==> src/rtl/mips_pkg.sv <==
// Shared MIPS front-end definitions: fetch state encoding, opcodes, widths.
package mips_pkg;

  localparam int unsigned INSTR_W = 32;
  localparam int unsigned OP_W    = 6;
  localparam int unsigned IDX_W   = 26;

  // Fetch handshake state: waiting on imem, or holding a valid instruction
  typedef enum logic {
    FETCH = 1'b0,
    VALID = 1'b1
  } fetch_state_e;

  localparam logic [OP_W-1:0] OP_RTYPE = 6'd0;
  localparam logic [OP_W-1:0] OP_J     = 6'd2;
  localparam logic [OP_W-1:0] OP_BEQ   = 6'd4;
  localparam logic [OP_W-1:0] OP_LW    = 6'd35;
  localparam logic [OP_W-1:0] OP_SW    = 6'd43;

  // Primary opcode field of an instruction word
  function automatic logic [OP_W-1:0] get_op(input logic [INSTR_W-1:0] instr);
    return instr[INSTR_W-1 -: OP_W];
  endfunction

endpackage

==> src/rtl/fetch_unit_next_pc_calc.sv <==
// next_pc_calc: combinational next-PC select, jump > taken branch > sequential.
module next_pc_calc
  import mips_pkg::*;
#(
  parameter int unsigned ADDR_W = 32
) (
  input  logic [ADDR_W-1:0] i_pc_plus4,
  input  logic [IDX_W-1:0]  i_instr_idx,
  input  logic              i_branch,
  input  logic              i_zero,
  input  logic              i_jump,
  output logic [ADDR_W-1:0] o_next_pc
);

  logic [ADDR_W-1:0] w_br_off;
  logic [ADDR_W-1:0] w_br_tgt;
  logic [ADDR_W-1:0] w_j_tgt;

  // Branch offset: sign-extended 16-bit word offset, scaled to bytes
  assign w_br_off = {{(ADDR_W-18){i_instr_idx[15]}}, i_instr_idx[15:0], 2'b00};
  assign w_br_tgt = i_pc_plus4 + w_br_off;

  // Jump target keeps the upper region bits of pc+4 when the PC is wider than 28 bits
  generate
    if (ADDR_W > 28) begin : g_jtgt_wide
      assign w_j_tgt = {i_pc_plus4[ADDR_W-1:28], i_instr_idx, 2'b00};
    end else begin : g_jtgt_narrow
      assign w_j_tgt = {i_instr_idx, 2'b00};
    end
  endgenerate

  // Priority select of the next PC
  always_comb begin
    o_next_pc = i_pc_plus4;
    if (i_jump) begin
      o_next_pc = w_j_tgt;
    end else if (i_branch && i_zero) begin
      o_next_pc = w_br_tgt;
    end
  end

endmodule

==> src/rtl/fetch_unit.sv <==
// fetch_unit: PC owner and single-outstanding instruction fetch stage.
// Optional macro FETCH_PERF_CNT_EN adds fetch_cnt / stall_cnt counters.
module fetch_unit
  import mips_pkg::*;
#(
  parameter int unsigned       ADDR_W   = 32,
  parameter logic [ADDR_W-1:0] RESET_PC = ADDR_W'(32'h0000_0000)
) (
  input  logic               clk,
  input  logic               rst_n,
  output logic               imem_req,
  output logic [ADDR_W-1:0]  imem_addr,
  input  logic               imem_ready,
  input  logic [INSTR_W-1:0] imem_rdata,
  output logic [INSTR_W-1:0] instr_out,
  output logic [OP_W-1:0]    op_out,
  output logic               instr_valid,
  input  logic               stall_in,
  input  logic               branch,
  input  logic               zero,
  input  logic               jump,
  output logic [ADDR_W-1:0]  pc_out,
  output logic [ADDR_W-1:0]  pc_plus4
`ifdef FETCH_PERF_CNT_EN
  ,
  output logic [31:0]        fetch_cnt,
  output logic [31:0]        stall_cnt
`endif
);

  // Reset PC forced word-aligned so pc[1:0] stays 00
  localparam logic [ADDR_W-1:0] LP_RESET_PC = {RESET_PC[ADDR_W-1:2], 2'b00};

  fetch_state_e       r_state;
  fetch_state_e       w_state_nxt;
  logic [ADDR_W-1:0]  r_pc;
  logic [ADDR_W-1:0]  w_pc_nxt;
  logic [INSTR_W-1:0] r_instr;
  logic [INSTR_W-1:0] w_instr_nxt;
  logic [ADDR_W-1:0]  w_pc_plus4;
  logic [ADDR_W-1:0]  w_next_pc;
  logic               w_req;
  logic               w_valid;
  logic               w_consume;

  assign w_pc_plus4 = r_pc + ADDR_W'(4);

  // Next-PC selection from decoder/ALU controls and the held instruction
  next_pc_calc #(
    .ADDR_W (ADDR_W)
  ) u_next_pc_calc (
    .i_pc_plus4  (w_pc_plus4),
    .i_instr_idx (r_instr[IDX_W-1:0]),
    .i_branch    (branch),
    .i_zero      (zero),
    .i_jump      (jump),
    .o_next_pc   (w_next_pc)
  );

  // State, PC and instruction holding registers
  always_ff @(posedge clk or negedge rst_n) begin
    if (!rst_n) begin
      r_state <= FETCH;
      r_pc    <= LP_RESET_PC;
      r_instr <= '0;
    end else begin
      r_state <= w_state_nxt;
      r_pc    <= w_pc_nxt;
      r_instr <= w_instr_nxt;
    end
  end

  // Handshake next-state: capture on ready in FETCH, commit PC on consumption in VALID
  always_comb begin
    w_state_nxt = r_state;
    w_pc_nxt    = r_pc;
    w_instr_nxt = r_instr;
    w_req       = 1'b0;
    w_valid     = 1'b0;
    w_consume   = 1'b0;
    case (r_state)
      FETCH: begin
        w_req = 1'b1;
        if (imem_ready) begin
          w_instr_nxt = imem_rdata;
          w_state_nxt = VALID;
        end
      end
      VALID: begin
        w_valid = 1'b1;
        if (!stall_in) begin
          w_consume   = 1'b1;
          w_pc_nxt    = w_next_pc;
          w_state_nxt = FETCH;
        end
      end
      default: begin
        w_state_nxt = FETCH;
      end
    endcase
  end

  // Request is gated by rst_n so an in-flight fetch drops the moment reset asserts
  assign imem_req    = w_req & rst_n;
  assign imem_addr   = r_pc;
  assign pc_out      = r_pc;
  assign pc_plus4    = w_pc_plus4;
  assign instr_out   = r_instr;
  assign op_out      = get_op(r_instr);
  assign instr_valid = w_valid;

`ifdef FETCH_PERF_CNT_EN
  logic [31:0] r_fetch_cnt;
  logic [31:0] r_stall_cnt;
  logic        w_stall_cyc;

  assign w_stall_cyc = ((r_state == VALID) && stall_in) ||
                       ((r_state == FETCH) && !imem_ready);

  // Consumed-instruction and stall-cycle counters, free-running with wrap
  always_ff @(posedge clk or negedge rst_n) begin
    if (!rst_n) begin
      r_fetch_cnt <= '0;
      r_stall_cnt <= '0;
    end else begin
      if (w_consume) begin
        r_fetch_cnt <= r_fetch_cnt + 32'd1;
      end
      if (w_stall_cyc) begin
        r_stall_cnt <= r_stall_cnt + 32'd1;
      end
    end
  end

  assign fetch_cnt = r_fetch_cnt;
  assign stall_cnt = r_stall_cnt;
`else
  // Consumption only feeds the optional counters
  logic w_unused;
  assign w_unused = w_consume;
`endif

endmodule

==> config.mk <==
export PLATFORM = asap7
export DESIGN_NAME = fetch_unit
export DESIGN_NICKNAME = d
export VERILOG_FILES = /design/src/rtl/mips_pkg.sv /design/src/rtl/fetch_unit_next_pc_calc.sv /design/src/rtl/fetch_unit.sv
export SDC_FILE = /design/constraint.sdc
export NUM_CORES = 1
export LEC_CHECK = 0
export BUFFER_PORTS_ARGS = -buffer_cell BUFx2_ASAP7_75t_R
export CAP_MARGIN = 20
export CORE_MARGIN = 1
export CORE_UTILIZATION = 29
export CORNER = TC
export DETAILED_ROUTE_END_ITERATION = 6
export PLACE_DENSITY_LB_ADDON = 0.05
export SYNTH_ARGS = -nofsm -noshare
export SYNTH_HDL_FRONTEND = slang
export SYNTH_SLANG_ARGS = --single-unit
==> constraint.sdc <==
# times in ps, capacitances in fF
create_clock -name clk -period 555 [get_ports clk]
set_clock_uncertainty 20 [all_clocks]
set_input_delay 111 -clock clk [delete_from_list [all_inputs] [get_ports clk]]
set_output_delay 111 -clock clk [all_outputs]
set_load 1 [all_outputs]
==> results of run 1 <==
[kinds of logic (layout without fill, tap and decap cells)]
group | count (synthesis) | after routing | synth area share [%]
fa+ha+maj | 4 | 4 | 0.678
xor+xnor | 53 | 53 | 8.64
simple gates | 273 | 273 | 26.1
flops | 63 | 63 | 24.2
buf+inv | 208 | 417 | 12.7
compound gates | 229 | 229 | 27.6
other cells | 2 | 69 | 0.0885
[sequential cells by signal, summed over array words and instances (netlist names)]
signal / flops
imem_addr: 30
instr_out: 32
r_state: 1
[worst reg2reg max path, stage delays in order (launching register included)]
cell and delay [ps]:
DFFASRHQNx1 61, BUFx3 25, XNOR2x2 41, FAx1 40, FAx1 47, AND3x1 28, OAI21x1 12, AND5x1 43
AOI221x1 16, OR3x1 41, AOI211x1 28, AO211x2 36, AND3x4 30, AO32x1 25, AND2x2 21, XNOR2x2 35
AOI221x1 14
[power breakdown]
group	switching, mW	total (mW)	internal (mW)
clock	0.0547	0.116	0.0616
combinational	0.427	0.887	0.460
sequential	0.0431	0.217	0.173
[worst max path at each step]
| stage | start | end | slack, ps | cells after the start |
|---|---|---|---|---|
| after floorplan | imem_addr[4]$_DFFE_PN0P_ | pc_plus4[31] | -39 | 12 |
| after global placement | imem_addr[2]$_DFFE_PN0P_ | imem_addr[27]$_DFFE_PN0P_ | -26 | 16 |
| after detailed placement | imem_addr[2]$_DFFE_PN0P_ | imem_addr[27]$_DFFE_PN0P_ | -34 | 16 |
| after CTS | imem_addr[5]$_DFFE_PN0P_ | pc_plus4[31] | -58 | 9 |
| after global routing | imem_addr[6]$_DFFE_PN0P_ | pc_plus4[31] | -69 | 9 |
| final | imem_addr[6]$_DFFE_PN0P_ | pc_plus4[31] | -48 | 9 |
[cells in the mapped netlist, drive strengths merged (14+ instances only)]
library cell,n
AND2,34
OR3,45
OR2,18
NOR2,23
OAI21,18
OR4,19
AO221,14
AO21,91
AND3,62
BUF,107
INV,101
AOI21,15
XNOR2,50
DFFASRHQN,63
NAND2,31
OA21,31
[final cells by class]
cell class	instances	area, sq um
flip-flops and latches	63	23.9
clock inverters	1	0.0729
clock buffers	14	1.81
tie cells	69	3.02
well taps	136	3.97
fillers	1863	214
inverters	101	4.59
repair buffers	301	24.4
multi-input cells	559	62.8
[what timing repair did]
item                                    4_1_cts  5_1_grt
gates resized for setup                      14        5
hold endpoints to repair                      0        0
pin swaps                                    31       21
endpoints found under the setup margin       22       26
cloned                                        0        0
setup buffers                                12        7
[through the flow]
step                power, mW  util [%]  setup TNS [ps]  hold WS (ps)  std cells
global placement         1.10      35.8            -140          52.9       1217
CTS                      1.22      36.6            -437          28.4       1238
global route             1.28      36.8            -790          26.5       1244
floorplan               0.844         -            -219          40.7        899
detailed placement       1.10      35.8            -207          52.6       1217
finish                   1.22      36.8            -360          31.1       1244
[layer usage]
metal / vias to the layer above / GRT usage (%) / share of wire (%)
M7: - / 0 / 0
M6: 0 / 0 / 0
M5: 0 / 2.33 / 3.5
M4: 111 / 2.84 / 6.5
M3: 396 / 17.5 / 47
M2: 4853 / 21.6 / 43
M1: 3332 / - / -
==> metrics, run 1 <==
status=finished, violations left; violated checks=setup timing; Crit Path Max Fanout=2; Final setup violation count=18; Synth top area share=about 24%; synth top area cells=DFFASRHQNx1 (24%), AO21x1 (8.1%), XNOR2x2 (7.6%); leakage=between 90 and 100 nW; top cell family by delay on the critical path=simple AND/OR/NAND/NOR gates; Placement Setup Slack=-34.1 ps; CP max stage cell=DFFASRHQNx1; Core Region=~340 sq um; Max Slew Vio Count=0; Detailed Route WL=~3100 microns; Starting Density=29.2%; fraction of layout cells with a size suffix above 1=44.9%; GPL Wtd Cong=0.577; R2R Setup Slk=-25 ps; M4 wire length=~210 microns; most common cell after layout, fill and taps aside=BUFx2; M2 Routed Length=approximately 1300 microns; drt drc=0; clock-pin slew on the worst setup and hold paths=23 ps; gr usage total=roughly 9%; fin crit share=109%; Most common cell on crit path=OR3x1; Syn Std Cell Area=roughly 100 sq um; CTS buffer count=9; Max Fclk=around 1700 MHz; FP Rows=68; worst r2r src=imem_addr[2]$_DFFE_PN0P_; Crit path largest cell delay=roughly 65 ps; DRT iter0 DRCs=around 170; later-pin clock latency in the skew report=~66 ps; post-route cell area=around 120 sq um; worst min path class=input pin to async pin; reg2reg path depth=16; reg-to-reg critical path endpoint=imem_addr[27]$_DFFE_PN0P_; Cell Chain, Critical Path=OR5x1, OR3x1, OR5x2, OR4x1, OR3x1, OR2x2, NOR2x2, XNOR2x2, BUFx6f; TritonCTS clock tree=done; vias in the first global route=8092; Nets=between 1000 and 1500; unrepaired setup endpoints after global routing=true; P&R area growth vs syn=25.9%; post-DR wirelength/cell=around 2.5 microns; Buf/Inv on CP=1; Die W=approximately 20 microns; Arr. time, crit path=roughly 470 ps; Final ANT Viol Nets=0; Avg Inst Size Synth=between 0.1 and 0.15 sq um; DIE AREA=about 420 sq um; wire length on M3=1480 microns; Synth Instances=between 800 and 900; Final Hold Viols=0; crit start category=flip-flop; most frequent cells in the layout=BUFx2 (165), BUFx3 (129), INVx1 (92); root buffer cell=BUFx4; DRT Pass-1 Iters=3; DP Area=121 sq um; slew at the pin closest to its max-slew limit=171 ps; Critical Path Sink Type=primary output; cell area power density=approximately 9800 nW/um^2; Port Buffers=168; maximum VDD drop=1690 uV; largest net degree at the start of global routing=50; Final min period=roughly 600 ps; Synth area leader=DFFASRHQNx1; total number of vias=~8700; chip height=20.5 microns; FFs w/ async S/R, synth=100%; Synth Warn #=1; number of max-cap violations=0; slack of the critical path=-47.6 ps; Post-synth top flop=DFFASRHQNx1; CTS max path bufs=2; Unique masters post-synth=45; Clock Sinks=63; synthesis-stage register bit count=between 60 and 70; H-tree levels=3; CP required=424 ps; n_diodes=0; dpl hpwl=around 2400 microns; first-pass GRT wire length=between 4000 and 5000 microns; Setup Crit Path Kind=flip-flop to primary output; Seq/Total Area, Yosys=roughly a quarter; Rel. slew slack=between 40 and 50%; CTS Hold Bufs=0; Vias/cell=roughly 7.0; GR Overflow Total=0; # IOs=between 150 and 200
No activity file was read; power rests on OpenSTA's default activity.
==> inputs of run 2 (changes only) <==
--- a/config.mk
+++ b/config.mk
@@ -11,7 +11,6 @@
 export CORE_UTILIZATION = 29
 export CORNER = TC
 export DETAILED_ROUTE_END_ITERATION = 6
-export PLACE_DENSITY_LB_ADDON = 0.05
 export SYNTH_ARGS = -nofsm -noshare
 export SYNTH_HDL_FRONTEND = slang
 export SYNTH_SLANG_ARGS = --single-unit
==> metrics, run 2 (synthesis results as in run 1) <==
DRT Pass-1 Iters=4 (was 3); top cell family by delay on the critical path=simple AND/OR/NAND/NOR gates (unchanged); R2R Setup Slk=-34 ps (was -25 ps); Worst Hold End=instr_out[4]$_DFFE_PN0P_; Crit path largest cell delay=65 ps (about the same); Port Buffers=168 (unchanged); wire length on M3=1380 microns (was 1480 microns); GPL Wtd Cong=0.570 (was 0.577); Rel. slew slack=44.6% (was 46.6%); number of max-cap violations=0 (unchanged); Clock Sinks=63 (unchanged); Die W=20.5 microns (unchanged); reg-to-reg critical path endpoint=imem_addr[27]$_DFFE_PN0P_ (unchanged); hold path cells=2; fraction of layout cells with a size suffix above 1=44.6% (was 44.9%); slack of the critical path=-40.6 ps (was -47.6 ps); drt drc=0 (unchanged); Most common cell on crit path=OR3x1 (unchanged); # IOs=175 (unchanged); Top Layer Used=M5 (unchanged); DRT iter0 DRCs=184 (was 167); GR Overflow Total=0 (unchanged); reg2reg path depth=17 (was 16); Max Fclk=1680 MHz (was 1660 MHz); gr usage total=8.28% (was 9.06%); Final Hold Viols=0 (unchanged); status=finished, violations left (unchanged); CTS max path bufs=2 (unchanged); DIE AREA=419 sq um (unchanged); total number of vias=8915 (was 8692); M4 wire length=296 microns (was 205 microns); first-pass GRT wire length=4320 microns (was 4590 microns); CP max stage cell=DFFASRHQNx1 (unchanged); unrepaired setup endpoints after global routing=true (unchanged); largest net degree at the start of global routing=64 (was 50); most frequent cells in the layout=BUFx2 (161), BUFx3 (116), INVx1 (92) (was BUFx2 (165), BUFx3 (129), INVx1 (92)); FP Rows=68 (unchanged); Core Region=338 sq um (unchanged); later-pin clock latency in the skew report=66 ps (about the same); maximum VDD drop=1740 uV (was 1690 uV); violated checks=setup timing (unchanged); DP Area=119 sq um (was 121 sq um); Buf/Inv on CP=1 (unchanged); most common cell after layout, fill and taps aside=BUFx2 (unchanged); root buffer cell=BUFx4 (unchanged); hold path start=imem_rdata[4]; Arr. time, crit path=465 ps (was 472 ps); clock-pin slew on the worst setup and hold paths=24 ps (was 23 ps); Setup Crit Path Kind=flip-flop to primary output (unchanged); chip height=20.5 microns (unchanged); Critical Path Sink Type=primary output (unchanged); Vias/cell=7.21 (was 6.99); M2 Routed Length=1140 microns (was 1350 microns); slew at the pin closest to its max-slew limit=177 ps (was 171 ps); Placement Setup Slack=-29.0 ps (was -34.1 ps); cell area power density=9620 nW/um^2 (was 9800 nW/um^2); Nets=1138 (was 1145); Cell Chain, Critical Path=OR5x1, OR3x1, OR5x2, OR4x1, OR3x1, OR2x2, NOR2x2, XNOR2x2, BUFx3 (was OR5x1, OR3x1, OR5x2, OR4x1, OR3x1, OR2x2, NOR2x2, XNOR2x2, BUFx6f); post-DR wirelength/cell=2.37 microns (was 2.52 microns); Final setup violation count=21 (was 18); Detailed Route WL=2930 microns (was 3140 microns); fin crit share=107% (was 109%); H-tree levels=3 (unchanged); Starting Density=29.2% (unchanged); Crit Path Max Fanout=2 (unchanged); post-route cell area=124 sq um (about the same); worst r2r src=imem_addr[3]$_DFFE_PN0P_ (was imem_addr[2]$_DFFE_PN0P_); P&R area growth vs syn=25.6% (was 25.9%); CP required=424 ps (about the same); max FFs per register=32 (unchanged); CTS buffer count=9 (unchanged); n_diodes=0 (unchanged); CP Launch Point=imem_addr[4]$_DFFE_PN0P_ (was imem_addr[6]$_DFFE_PN0P_); final setup TNS=-458 ps (was -360 ps); final core area utilization=36.7% (was 36.8%); Final ANT Viol Nets=0 (unchanged); crit start category=flip-flop (unchanged); Final min period=596 ps (was 603 ps); worst min path class=input pin to flip-flop (was input pin to async pin); Max Slew Vio Count=0 (unchanged); dpl hpwl=2220 microns (was 2370 microns); leakage=96.6 nW (about the same); vias in the first global route=7984 (was 8092); TritonCTS clock tree=done (unchanged)
run 2: changes by cell type in the layout (fill, tap and decap cells not counted), sizes merged:
cell  change
BUF      -11
INV       +4
run 2: cell type report:
cell class | instances | area, sq um
repair buffers | 294 | 24.4
clock inverters | 5 | 0.394
multi-input cells | 559 | 62.8
flip-flops and latches | 63 | 23.9
inverters | 101 | 4.59
tie cells | 69 | 3.02
well taps | 136 | 3.97
clock buffers | 10 | 1.12
fillers | 1773 | 214
run 2: timing repair:
item / CTS / global route
pin swaps: 34 / 29
setup buffers: 14 / 15
cloned: 0 / 0
endpoints found under the setup margin: 17 / 27
resized for setup: 14 / 23
hold buffers: 0 / 0
run 2: worst register-to-register path: stages (launching register included):
cell	delay, ps
DFFASRHQNx1	61
BUFx3	23
BUFx6f	16
XNOR2x2	38
FAx1	39
FAx1	45
INVx1	22
OR4x1	21
AND5x1	41
AOI221x1	16
OR3x1	42
AOI211x1	27
AO211x2	34
AND3x4	30
AO32x1	24
AND2x2	21
XNOR2x2	35
AOI221x1	15
run 2: worst max-delay path by stage:
| stage | endpoint | slack (ps) | cells after the start |
|---|---|---|---|
| after detailed placement | imem_addr[29]$_DFFE_PN0P_ | -29 | 16 |
| after floorplan | pc_plus4[31] | -39 | 12 |
| after global placement | imem_addr[27]$_DFFE_PN0P_ | -23 | 16 |
| after CTS | pc_plus4[31] | -47 | 9 |
| after global routing | pc_plus4[31] | -57 | 9 |
| final | pc_plus4[31] | -41 | 9 |
run 2: where the power goes:
group	switching (mW)	leakage (nW)	internal (mW)	total, mW
Combinational	0.420	83.7	0.457	0.877
Clock	0.0566	1.82	0.0405	0.0972
Sequential	0.0468	11.1	0.173	0.220
Total	0.523	96.6	0.671	1.19
run 2: per-layer routing:
layer | up-vias | global-route usage (%)
M7 | - | 0
M6 | 0 | 0
M5 | 0 | 2.12
M4 | 109 | 2.78
M3 | 572 | 16.4
M2 | 4916 | 19.1
M1 | 3318 | -
run 2: per-stage QoR:
stage | instances | power [mW] | hold WS, ps
after floorplan | 899 | 0.844 | 40.7
after global placement | 1197 | 1.06 | 50.7
after detailed placement | 1197 | 1.07 | 51.3
after CTS | 1224 | 1.18 | 44.8
after global routing | 1237 | 1.25 | 42.0
final | 1237 | 1.19 | 47.1
==> inputs of run 3 (changes only) <==
--- a/config.mk
+++ b/config.mk
@@ -13,4 +13,6 @@
 export DETAILED_ROUTE_END_ITERATION = 6
 export SYNTH_ARGS = -nofsm -noshare
 export SYNTH_HDL_FRONTEND = slang
+export SYNTH_HIERARCHICAL = 1
+export SYNTH_MINIMUM_KEEP_SIZE = 0
 export SYNTH_SLANG_ARGS = --single-unit
==> metrics, run 3 <==
status=finished, violations left (unchanged); violated checks=setup timing (unchanged); Synth area leader=DFFASRHQNx1 (unchanged); Seq/Total Area, Yosys=26.6% (was 24.2%); Die W=19.9 microns (was 20.5 microns); FFs w/ async S/R, synth=100% (unchanged); maximum VDD drop=1840 uV (was 1740 uV); Core Region=313 sq um (was 338 sq um); fin crit share=102% (was 107%); synthesis-stage register bit count=65 (was 63); Vias/cell=7.18 (was 7.21); Starting Density=29.6% (was 29.2%); leakage=87.8 nW (was 96.6 nW); Max Slew Vio Count=0 (unchanged); FP Rows=65 (was 68); count leader, synth=AO21x1 (was BUFx2); CTS buffer count=9 (unchanged); Clock Sinks=65 (was 63); Nets=1047 (was 1138); clock-pin slew on the worst setup and hold paths=27 ps (was 24 ps); synth top area cells=DFFASRHQNx1 (27%), AO21x1 (9.0%), NOR2x1 (7.6%) (was DFFASRHQNx1 (24%), AO21x1 (8.1%), XNOR2x2 (7.6%)); GPL Wtd Cong=0.606 (was 0.570); fin cells=1142 (was 1237); later-pin clock latency in the skew report=66 ps (about the same); drt drc=0 (unchanged); CTS max path bufs=2 (unchanged); root buffer cell=BUFx4 (unchanged); Unique masters post-synth=43 (was 45); CP required=583 ps (was 424 ps); Final Hold Viols=0 (unchanged); Crit path largest cell delay=67 ps (was 65 ps); Global Route M4 Usage=4.06% (was 2.78%); vias in the first global route=7305 (was 7984); chip height=19.9 microns (was 20.5 microns); GR Overflow Total=0 (unchanged); post-DR wirelength/cell=2.37 microns (about the same); top cell family by delay on the critical path=simple AND/OR/NAND/NOR gates (unchanged); gr usage total=8.13% (was 8.28%); post-route cell area=114 sq um (was 124 sq um); largest net degree at the start of global routing=66 (was 64); Arr. time, crit path=592 ps (was 465 ps); P&R area growth vs syn=23.1% (was 25.6%); DRT iter0 DRCs=206 (was 184); worst min path class=input pin to flip-flop (unchanged); Rel. slew slack=54.6% (was 44.6%); crit start category=flip-flop (unchanged); dpl hpwl=2070 microns (was 2220 microns); cell area power density=10100 nW/um^2 (was 9620 nW/um^2); DP Area=110 sq um (was 119 sq um); Crit Path Max Fanout=8 (was 2); fraction of layout cells with a size suffix above 1=44.3% (was 44.6%); CTS Hold Bufs=0 (unchanged); M2 GRT Util=19.5% (was 19.1%); first-pass GRT wire length=3980 microns (was 4320 microns); Final min period=564 ps (was 596 ps); Buf/Inv on CP=1 (unchanged); GRT busiest layer=M2 (unchanged); CP max stage cell=DFFASRHQNx1 (unchanged); Synth Warn #=33 (was 1); post-placement cell count=1112 (was 1197); Port Buffers=174 (was 168); DIE AREA=395 sq um (was 419 sq um); n_diodes=0 (unchanged); Synth top area share=26.6% (was 24.2%); # IOs=175 (unchanged); number of max-cap violations=0 (unchanged); Max Fclk=1770 MHz (was 1680 MHz); Synth Instances=778 (was 832); synth cell count leaders=AO21x1 (95), INVx1 (93), BUFx2 (81) (was BUFx2 (101), INVx1 (93), AO21x1 (91)); Final setup violation count=5 (was 21); Pwr Total=1.15 mW (was 1.19 mW); Critical Path Sink Type=flip-flop (was primary output); total number of vias=8205 (was 8915); TritonCTS clock tree=done (unchanged); Final ANT Viol Nets=0 (unchanged); most frequent cells in the layout=BUFx2 (174), INVx1 (91), AO21x1 (89) (was BUFx2 (161), BUFx3 (116), INVx1 (92)); GR Util M3=14.8% (was 16.4%); slew at the pin closest to its max-slew limit=145 ps (was 177 ps); slack of the critical path=-8.68 ps (was -40.6 ps); H-tree levels=3 (unchanged); Syn Std Cell Area=92.5 sq um (was 98.9 sq um); Setup Crit Path Kind=flip-flop to flip-flop (was flip-flop to primary output); Detailed Route WL=2700 microns (was 2930 microns); Avg Inst Size Synth=0.119 sq um (about the same); Post-synth top flop=DFFASRHQNx1 (unchanged); most common cell after layout, fill and taps aside=BUFx2 (unchanged); DRT Pass-1 Iters=4 (unchanged); Cell Chain, Critical Path=OR4x2, OR4x2, BUFx4f, OAI21x1, AND2x2, NOR2x1, AND2x2, AO32x1, AND5x1, OA211x2, OA21x2, OR3x1, XNOR2x2, AO21x1 (was OR5x1, OR3x1, OR5x2, OR4x1, OR3x1, OR2x2, NOR2x2, XNOR2x2, BUFx3); unrepaired setup endpoints after global routing=true (unchanged)
==> run 3: changes by cell type after synthesis, moves of 9 or more <==
cell / change
AND2x2: +13
NOR2x1: +57
XNOR2x2: -21
BUFx2: -20
OR2x2: -9
AND4x1: +15
XOR2x2: +25
NAND2x1: -21
OA31x2: -11
AO222x2: +15
AND3x1: -40
==> run 3: kinds of logic (layout without fill, tap and decap cells) <==
kind of cell / count (synthesis) / count (layout) / share of synthesized area (%)
simple gates: 264 / 265 / 26.4
compound gates: 206 / 206 / 24.7
buf+inv: 177 / 346 / 11.2
flops: 65 / 65 / 26.6
xor+xnor: 55 / 55 / 9.55
fa+ha+maj: 10 / 10 / 1.50
other cells: 1 / 65 / 0.0473
==> run 3: worst register-to-register path, delay by kind of cell, from the launching register on <==
kind / cells / stage delay [ps]
buffers and inverters: 1 / 36
AOI/OAI and AO/OA: 5 / 139
and+or+nand+nor: 7 / 257
xor gates and xnor gates: 1 / 29
DFF: 1 / 67
==> run 3: repair_timing <==
| item | 4_1_cts | 5_1_grt |
|---|---|---|
| pin swaps | 7 | 19 |
| cloned | 1 | 0 |
| setup buffers | 3 | 10 |
| setup endpoints to repair | 8 | 11 |
| gates resized for setup | 6 | 7 |
==> run 3: path summary, 6_finish.rpt <==
| check | startpoint | to | slack, ps | cells after the start |
|---|---|---|---|---|
| min in group asynchronous | rst_n | instr_out[6]$_DFFE_PN0P_ | 44 | 2 |
| max in group asynchronous | rst_n | imem_addr[27]$_DFFE_PN0P_ | 421 | 2 |
| hold / removal | imem_rdata[31] | instr_out[31]$_DFFE_PN0P_ | 41 | 2 |
| setup reg to reg | imem_addr[3]$_DFFE_PN0P_ | imem_addr[29]$_DFFE_PN0P_ | -9 | 14 |
| setup / recovery | imem_addr[3]$_DFFE_PN0P_ | imem_addr[29]$_DFFE_PN0P_ | -9 | 14 |
| hold reg to reg | instr_out[16]$_DFFE_PN0P_ | instr_out[16]$_DFFE_PN0P_ | 56 | 2 |
==> run 3: power breakdown <==
part	internal, mW	total [mW]	switching [mW]
clock	0.0418	0.104	0.0625
sequential	0.174	0.208	0.0342
combinational	0.426	0.836	0.411
total	0.641	1.15	0.507
==> run 3: layout make-up <==
| class | instances | area [sq um] |
|---|---|---|
| Fill cell | 1604 | 199 |
| Sequential cell | 65 | 24.6 |
| Inverter | 93 | 4.10 |
| Clock inverter | 6 | 0.816 |
| Tie cell | 65 | 2.84 |
| Multi-Input combinational cell | 536 | 58.1 |
| Clock buffer | 10 | 1.09 |
| Tap cell | 130 | 3.79 |
| Timing Repair Buffer | 237 | 18.6 |
==> run 3: per-layer routing <==
metal | vias to the layer above | routed length [microns] | part of all wire, %
M1 | 3056 | - | -
M2 | 4469 | 1080 | 40
M3 | 590 | 1170 | 43
M4 | 90 | 367 | 14
M5 | 0 | 83 | 3.1
M6 | 0 | 0 | 0
M7 | - | 0 | 0
==> run 3: metrics by stage <==
stage	setup TNS (ps)	hold WS (ps)	setup WS (ps)	util [%]
floorplan	-207	54.6	-39.8	-
global placement	-1.65	56.7	-1.65	35.3
detailed placement	-17.9	56.8	-7.36	35.3
CTS	0	37.8	0.163	36.1
global route	-114	34.2	-17.4	36.4
finish	-26.2	40.5	-8.68	36.4
